<file path="src/rtl/leds7_cmd_tx_pkg.sv">
// Shared 7-segment LED command protocol definitions: header base, digit limit, tx FSM states.
// Used by leds7_cmd_tx and the far-end LED control decoder.
package Leds_7_pkg;

    localparam logic [7:0] LED_HDR_BASE  = 8'hF0;
    localparam logic [3:0] LED_DIGIT_MAX = 4'd9;

    typedef enum logic [2:0] {
        TX_IDLE,
        TX_HDR,
        TX_DATA,
        TX_GAP,
        TX_SEEK
    } tx_state_t;

endpackage

</file>
<file path="src/rtl/leds7_cmd_tx_if.sv">
// Digit request and UART byte handshake bundle for leds7_cmd_tx.
// master = application/UART side, slave = the transmitter.
interface leds7_cmd_tx_if #(
    parameter int NUM_DIGITS = 4
);
    logic [4*NUM_DIGITS-1:0] digits_data;
    logic                    digits_valid;
    logic                    digits_ready;
    logic                    digits_err;
    logic                    done;
    logic [7:0]              uart_data;
    logic                    uart_data_valid;
    logic                    uart_ready;

    modport master (
        output digits_data, digits_valid, uart_ready,
        input  digits_ready, digits_err, done, uart_data, uart_data_valid
    );

    modport slave (
        input  digits_data, digits_valid, uart_ready,
        output digits_ready, digits_err, done, uart_data, uart_data_valid
    );
endinterface

</file>
<file path="src/rtl/leds7_cmd_tx.sv">
// Serialises a set of BCD digits into header(F0+i)/data byte pairs for the UART TX.
// Define LEDS7_CHANGED_ONLY_EN to send only digits that changed since they were last sent.
module leds7_cmd_tx
    import Leds_7_pkg::*;
#(
    parameter int NUM_DIGITS = 4,
    parameter int GAP_CYCLES = 0
) (
    input logic           clk,
    input logic           reset,
    leds7_cmd_tx_if.slave bus
);

    localparam int IW = (NUM_DIGITS > 1) ? $clog2(NUM_DIGITS) : 1;
    localparam int GW = (GAP_CYCLES > 0) ? $clog2(GAP_CYCLES + 1) : 1;
    localparam logic [IW-1:0] LAST_IDX = IW'(NUM_DIGITS - 1);

    tx_state_t               state, state_n;
    logic [IW-1:0]           idx, idx_n;
    logic [GW-1:0]           gap_cnt, gap_cnt_n;
    logic [4*NUM_DIGITS-1:0] digits_q, digits_n;
    logic [7:0]              data_q, data_n;
    logic                    valid_q, valid_n;
    logic                    err_q, err_n;
    logic                    done_q, done_n;
    logic                    bad_nibble;
    logic [3:0]              cur_digit;

`ifdef LEDS7_CHANGED_ONLY_EN
    logic [4*NUM_DIGITS-1:0] shadow_q, shadow_n;
    logic [NUM_DIGITS-1:0]   sent_q, sent_n;
    logic [NUM_DIGITS-1:0]   mask_q, mask_n, mask_new;
    logic                    emitted_q, emitted_n;

    always_comb begin
        mask_new = '0;
        for (int unsigned i = 0; i < NUM_DIGITS; i++) begin
            mask_new[i] = ~sent_q[i] | (bus.digits_data[4*i +: 4] != shadow_q[4*i +: 4]);
        end
    end
`endif

    always_comb begin
        bad_nibble = 1'b0;
        for (int unsigned i = 0; i < NUM_DIGITS; i++) begin
            if (bus.digits_data[4*i +: 4] > LED_DIGIT_MAX) begin
                bad_nibble = 1'b1;
            end
        end
    end

    assign cur_digit = digits_q[4*int'(idx) +: 4];

    always_comb begin
        state_n   = state;
        idx_n     = idx;
        gap_cnt_n = gap_cnt;
        digits_n  = digits_q;
        data_n    = data_q;
        valid_n   = valid_q;
        err_n     = 1'b0;
        done_n    = 1'b0;
`ifdef LEDS7_CHANGED_ONLY_EN
        shadow_n  = shadow_q;
        sent_n    = sent_q;
        mask_n    = mask_q;
        emitted_n = emitted_q;
`endif
        case (state)
            TX_IDLE: begin
                if (bus.digits_valid) begin
                    if (bad_nibble) begin
                        err_n = 1'b1;
                    end else begin
                        digits_n = bus.digits_data;
                        idx_n    = '0;
`ifdef LEDS7_CHANGED_ONLY_EN
                        mask_n    = mask_new;
                        emitted_n = 1'b0;
                        state_n   = TX_SEEK;
`else
                        state_n  = TX_HDR;
                        valid_n  = 1'b1;
                        data_n   = LED_HDR_BASE;
`endif
                    end
                end
            end
            TX_HDR: begin
                if (bus.uart_ready) begin
                    state_n = TX_DATA;
                    data_n  = {4'h0, cur_digit};
                end
            end
            TX_DATA: begin
                if (bus.uart_ready) begin
`ifdef LEDS7_CHANGED_ONLY_EN
                    shadow_n[4*int'(idx) +: 4] = cur_digit;
                    sent_n[idx]                = 1'b1;
                    emitted_n                  = 1'b1;
`endif
                    if (idx == LAST_IDX) begin
                        state_n = TX_IDLE;
                        valid_n = 1'b0;
                        done_n  = 1'b1;
                    end else begin
                        idx_n = idx + 1'b1;
`ifdef LEDS7_CHANGED_ONLY_EN
                        state_n = TX_SEEK;
                        valid_n = 1'b0;
`else
                        if (GAP_CYCLES > 0) begin
                            state_n   = TX_GAP;
                            valid_n   = 1'b0;
                            gap_cnt_n = GW'(GAP_CYCLES);
                        end else begin
                            state_n = TX_HDR;
                            data_n  = LED_HDR_BASE + 8'(idx_n);
                        end
`endif
                    end
                end
            end
            TX_GAP: begin
                // Counter is loaded with GAP_CYCLES, so leaving at 1 gives exactly that many idle cycles.
                if (gap_cnt <= GW'(1)) begin
                    state_n = TX_HDR;
                    valid_n = 1'b1;
                    data_n  = LED_HDR_BASE + 8'(idx);
                end else begin
                    gap_cnt_n = gap_cnt - 1'b1;
                end
            end
`ifdef LEDS7_CHANGED_ONLY_EN
            TX_SEEK: begin
                // The gap is only inserted when a pair was already emitted in this request.
                if (mask_q[idx]) begin
                    if (GAP_CYCLES > 0 && emitted_q) begin
                        state_n   = TX_GAP;
                        gap_cnt_n = GW'(GAP_CYCLES);
                    end else begin
                        state_n = TX_HDR;
                        valid_n = 1'b1;
                        data_n  = LED_HDR_BASE + 8'(idx);
                    end
                end else if (idx == LAST_IDX) begin
                    state_n = TX_IDLE;
                    done_n  = 1'b1;
                end else begin
                    idx_n = idx + 1'b1;
                end
            end
`endif
            default: begin
                state_n = TX_IDLE;
                valid_n = 1'b0;
            end
        endcase
    end

    always_ff @(posedge clk) begin
        if (reset) begin
            state     <= TX_IDLE;
            idx       <= '0;
            gap_cnt   <= '0;
            digits_q  <= '0;
            data_q    <= '0;
            valid_q   <= 1'b0;
            err_q     <= 1'b0;
            done_q    <= 1'b0;
`ifdef LEDS7_CHANGED_ONLY_EN
            shadow_q  <= '0;
            sent_q    <= '0;
            mask_q    <= '0;
            emitted_q <= 1'b0;
`endif
        end else begin
            state     <= state_n;
            idx       <= idx_n;
            gap_cnt   <= gap_cnt_n;
            digits_q  <= digits_n;
            data_q    <= data_n;
            valid_q   <= valid_n;
            err_q     <= err_n;
            done_q    <= done_n;
`ifdef LEDS7_CHANGED_ONLY_EN
            shadow_q  <= shadow_n;
            sent_q    <= sent_n;
            mask_q    <= mask_n;
            emitted_q <= emitted_n;
`endif
        end
    end

    assign bus.digits_ready    = (state == TX_IDLE) & ~reset;
    assign bus.digits_err      = err_q;
    assign bus.done            = done_q;
    assign bus.uart_data       = data_q;
    assign bus.uart_data_valid = valid_q;

endmodule

</file>
<file path="src/flat_wrapper.sv">
// flat-port wrapper written by rule: the top's interface ports become plain ports
module leds7_cmd_tx_flat import Leds_7_pkg::*;
#(
    parameter int NUM_DIGITS = 4,
    parameter int GAP_CYCLES = 0
)
  (clk, reset, bus_digits_data, bus_digits_valid, bus_uart_ready, bus_digits_ready, bus_digits_err, bus_done, bus_uart_data, bus_uart_data_valid);
  leds7_cmd_tx_if #(.NUM_DIGITS(NUM_DIGITS)) bus_i ();
  input logic clk;
  input logic reset;
  input wire logic [$bits(bus_i.digits_data)-1:0] bus_digits_data;
  input wire logic [$bits(bus_i.digits_valid)-1:0] bus_digits_valid;
  input wire logic [$bits(bus_i.uart_ready)-1:0] bus_uart_ready;
  output wire logic [$bits(bus_i.digits_ready)-1:0] bus_digits_ready;
  output wire logic [$bits(bus_i.digits_err)-1:0] bus_digits_err;
  output wire logic [$bits(bus_i.done)-1:0] bus_done;
  output wire logic [$bits(bus_i.uart_data)-1:0] bus_uart_data;
  output wire logic [$bits(bus_i.uart_data_valid)-1:0] bus_uart_data_valid;
  assign bus_i.digits_data = bus_digits_data;
  assign bus_i.digits_valid = bus_digits_valid;
  assign bus_i.uart_ready = bus_uart_ready;
  assign bus_digits_ready = bus_i.digits_ready;
  assign bus_digits_err = bus_i.digits_err;
  assign bus_done = bus_i.done;
  assign bus_uart_data = bus_i.uart_data;
  assign bus_uart_data_valid = bus_i.uart_data_valid;
  leds7_cmd_tx #(.NUM_DIGITS(NUM_DIGITS), .GAP_CYCLES(GAP_CYCLES)) u_core (.clk(clk), .reset(reset), .bus(bus_i));
endmodule
</file>
<file path="config.mk">
export PLATFORM = asap7
export DESIGN_NAME = leds7_cmd_tx_flat
export DESIGN_NICKNAME = d
export VERILOG_FILES = /design/src/rtl/leds7_cmd_tx_pkg.sv /design/src/rtl/leds7_cmd_tx_if.sv /design/src/rtl/leds7_cmd_tx.sv /design/src/flat_wrapper.sv
export SDC_FILE = /design/constraint.sdc
export NUM_CORES = 1
export LEC_CHECK = 0
export ABC_AREA = 0
export ABC_CLOCK_PERIOD_IN_PS = 160
export BUFFER_PORTS_ARGS = -buffer_cell BUFx3_ASAP7_75t_R
export CORE_ASPECT_RATIO = 1.1
export CORE_MARGIN = 2.5
export CORE_UTILIZATION = 40
export CORNER = BC
export CTS_BUF_LIST = BUFx2_ASAP7_75t_R
export DETAILED_ROUTE_END_ITERATION = 12
export HOLD_SLACK_MARGIN = 5.0
export PLACE_DENSITY = 0.72
export SLEW_MARGIN = 0
export SYNTH_ARGS = -nofsm -noshare
export SYNTH_HDL_FRONTEND = slang
export SYNTH_SLANG_ARGS = --single-unit
</file>
<file path="constraint.sdc">
# times in ps, capacitances in fF
create_clock -name clk -period 160 [get_ports clk]
set_input_delay 8 -clock clk [delete_from_list [all_inputs] [get_ports clk]]
set_output_delay 8 -clock clk [all_outputs]
set_load 3 [all_outputs]
</file>
==> results.toml <==
[floorplan]
row_count = 27
core_area_um2 = 50.0
io_pins = 32
start_util_pct = 42.3
die_h_um = 12.6
dieArea_um2 = 151
die_x_um = 11.9

[detailed_routing]
drt-pass1-iter-count = 3
final_antenna_net_count = 0
wl_m4_um = 61
routed_via_density = 5.88
vias = 1759
drc = 0
m3_length_um = 221
routed_wl_um = 471
wl_m2_um = 171
wire_per_inst_um = 1.58
drt_iter0_drc = 60

[logic_synthesis]
synth_top_flop_cell = "DFFHQNx1"
syn-num-nets = 184
synthTopCellsByArea = "DFFHQNx1 (39%), OA211x2 (13%), NAND2x1 (7.0%)"
netlist.area_leader.share_pct = 38.6
yosys.cell_count.top_type = "DFFHQNx1"
ys_warn_count = 1
synthArstFlopShare_pct = 0
synth_top_area_cell = "DFFHQNx1"
syn_inst = 164
synth.yosys.seq_area_share_pct = 38.6
synthDistinctLibCells = 26
synth-seq-cells = 28
synth.avg_cell_area_um2 = 0.129
ys_top_cells_by_count = "DFFHQNx1 (28), OA211x2 (23), INVx1 (19)"
synth_area_um2 = 21.2

[clocking]
root_buffer = "BUFx2"
cts_tree = "built"
cts_buffer_depth = 2
numCtsBuffers = 3
clk_pin_slew_ps = 37
clk_latency_ps = 39
cts_max_level = 1
cts.sink_count = 28

[finish]
drive_above_1_share_pct = 59.2
nets = 266
n_antenna_cell = 0
area_growth_pct = 41.6
fillers = 289

[worst_setup_path]
start_kind = "flop"
ff2ff_path_depth = 6
worstSetupPathType = "flop to flop"
crit_required_ps = 193
reg2reg_slack_ps = -3
end_kind = "flop"
max_stage_delay_ps = 43
worstPathCellList = "BUFx6f -> AND2x4 -> AO21x1 -> OA211x2 -> OR4x1 -> NAND2x1"
cp_slowest_cell = "DFFHQNx1"
arrival_ps = 196
cp_max_fo = 12

[grt]
grtUsageTotal_pct = 3.85
grt_pass1_wl_um = 778
grt_pass1_vias = 1719
grt_start_max_net_pins = 20
overflow = 0

[sta]
relSlewSlack_pct = 88.3
finalCritPeriodShare_pct = 102
finClkSkew_ps = 4.48
slew_viol_final = 0
setup_tns_ps = -4.73
whs_ps = 6.23
rsz0062_at_grt = "yes"
period_minus_slack_ps = 163
final-hold-violation-count = 0
setup_ws_ps = -3.40
fmax_ghz = 6.12
final-setup-viol-count = 3
tightest_slew_ps = 37.4

[power]
power_leakage_nw = 22.2
powerDensity_nw_per_um2 = 17700
ir_drop_v = 0.00496

[job]
drv_cap = 0

[placement]
portBuffers = 31
place_congestion = 0.500
dp_hpwl_um = 363

[worst_hold_path]
min_path_cells = 3
min_path_type = "input port to flop"

[outcome]
violations = "setup timing"
status = "complete, but fails checks"
through the flow:
step / worst slack, ps / util (%) / total power [mW] / cell area (um^2) / cells
after global routing: -6.53 / 59.9 / 0.544 / 30.0 / 299
after CTS: -2.06 / 58.5 / 0.525 / 29.2 / 297
final: -3.40 / 59.9 / 0.529 / 30.0 / 299
after global placement: -4.63 / 52.3 / 0.400 / 26.1 / 257
after detailed placement: -6.26 / 52.3 / 0.400 / 26.1 / 257
after floorplan: -10.8 / - / 0.364 / 21.3 / 164
worst paths after layout:
path,to,startpoint
max,u_core.bus.uart_data[1]$_SDFFE_PP0P_,u_core.idx[0]$_SDFFE_PP0P_
min,u_core.digits_q[14]$_SDFFE_PP0P_,bus_digits_data[14]
max reg2reg,u_core.bus.uart_data[1]$_SDFFE_PP0P_,u_core.idx[0]$_SDFFE_PP0P_
min reg2reg,u_core.bus.uart_data[1]$_SDFFE_PP0P_,u_core.bus.uart_data[1]$_SDFFE_PP0P_
registers in the layout, indices dropped and copies added, names as in the netlist:
name / count
u_core.bus.uart_data: 5
u_core.digits_q: 16
u_core.idx: 2
u_core.bus.done: 1
u_core.bus.digits_err: 1
u_core.bus.uart_data_valid: 1
u_core.state: 2
layer usage:
layer	global-route usage (%)	vias up	share of wire, %
M3	7.35	85	47
M4	2.28	12	13
M5	1.16	0	3.6
M7	0	-	0
M6	0	0	0
M2	7.96	929	36
M1	-	733	-
timing repair:
item / CTS / global route
pin swaps: 6 / 3
setup endpoints to repair: 19 / 20
gates resized for setup: 5 / 11
setup buffers: 2 / 1
hold endpoints to repair: 20 / 0
hold buffers: 34 / 0
gates cloned: 0 / 1
kinds of logic after synthesis:
family | Yosys count | share of synthesized area (%)
buffers and inverters | 32 | 10.7
AOI/OAI and AO/OA | 51 | 26.3
DFF | 28 | 38.6
xor gates and xnor gates | 2 | 1.52
and+or+nand+nor | 51 | 22.9
cell usage in the layout, fill, tap and decap left out, types with 4 or more instances in the layout:
| cell type | instances |
|---|---|
| INVx1 | 15 |
| OR4x1 | 4 |
| OA211x2 | 23 |
| OAI21x1 | 5 |
| BUFx2 | 37 |
| BUFx3 | 50 |
| OA21x2 | 7 |
| DFFHQNx1 | 27 |
| NAND2x1 | 17 |
| AO21x1 | 11 |
| AND3x1 | 4 |
| AND2x2 | 7 |
| BUFx6f | 4 |
| OR3x1 | 8 |
power breakdown:
| group | internal (mW) | total [mW] | switching, mW |
|---|---|---|---|
| Sequential | 0.279 | 0.286 | 0.00694 |
| Clock | 0.0298 | 0.114 | 0.0839 |
| Combinational | 0.0770 | 0.130 | 0.0527 |
| Total | 0.386 | 0.529 | 0.143 |
final cells by class:
cell class,instances,area (um^2),area share [%]
Multi-Input combinational cell,104,11.1,36.9
Sequential cell,28,8.18,27.3
Timing Repair Buffer,90,7.96,26.6
Tap cell,54,1.57,5.26
Inverter,19,0.904,3.02
Clock buffer,3,0.219,0.730
Clock inverter,1,0.0729,0.243
worst max-delay path, delay by kind of cell (launching register included):
kind / cells / cell delay [ps]
buf+inv: 1 / 19
compound gates: 2 / 38
flops: 1 / 43
simple gates: 3 / 54
Note: power is estimated with default switching activity, not from simulation.
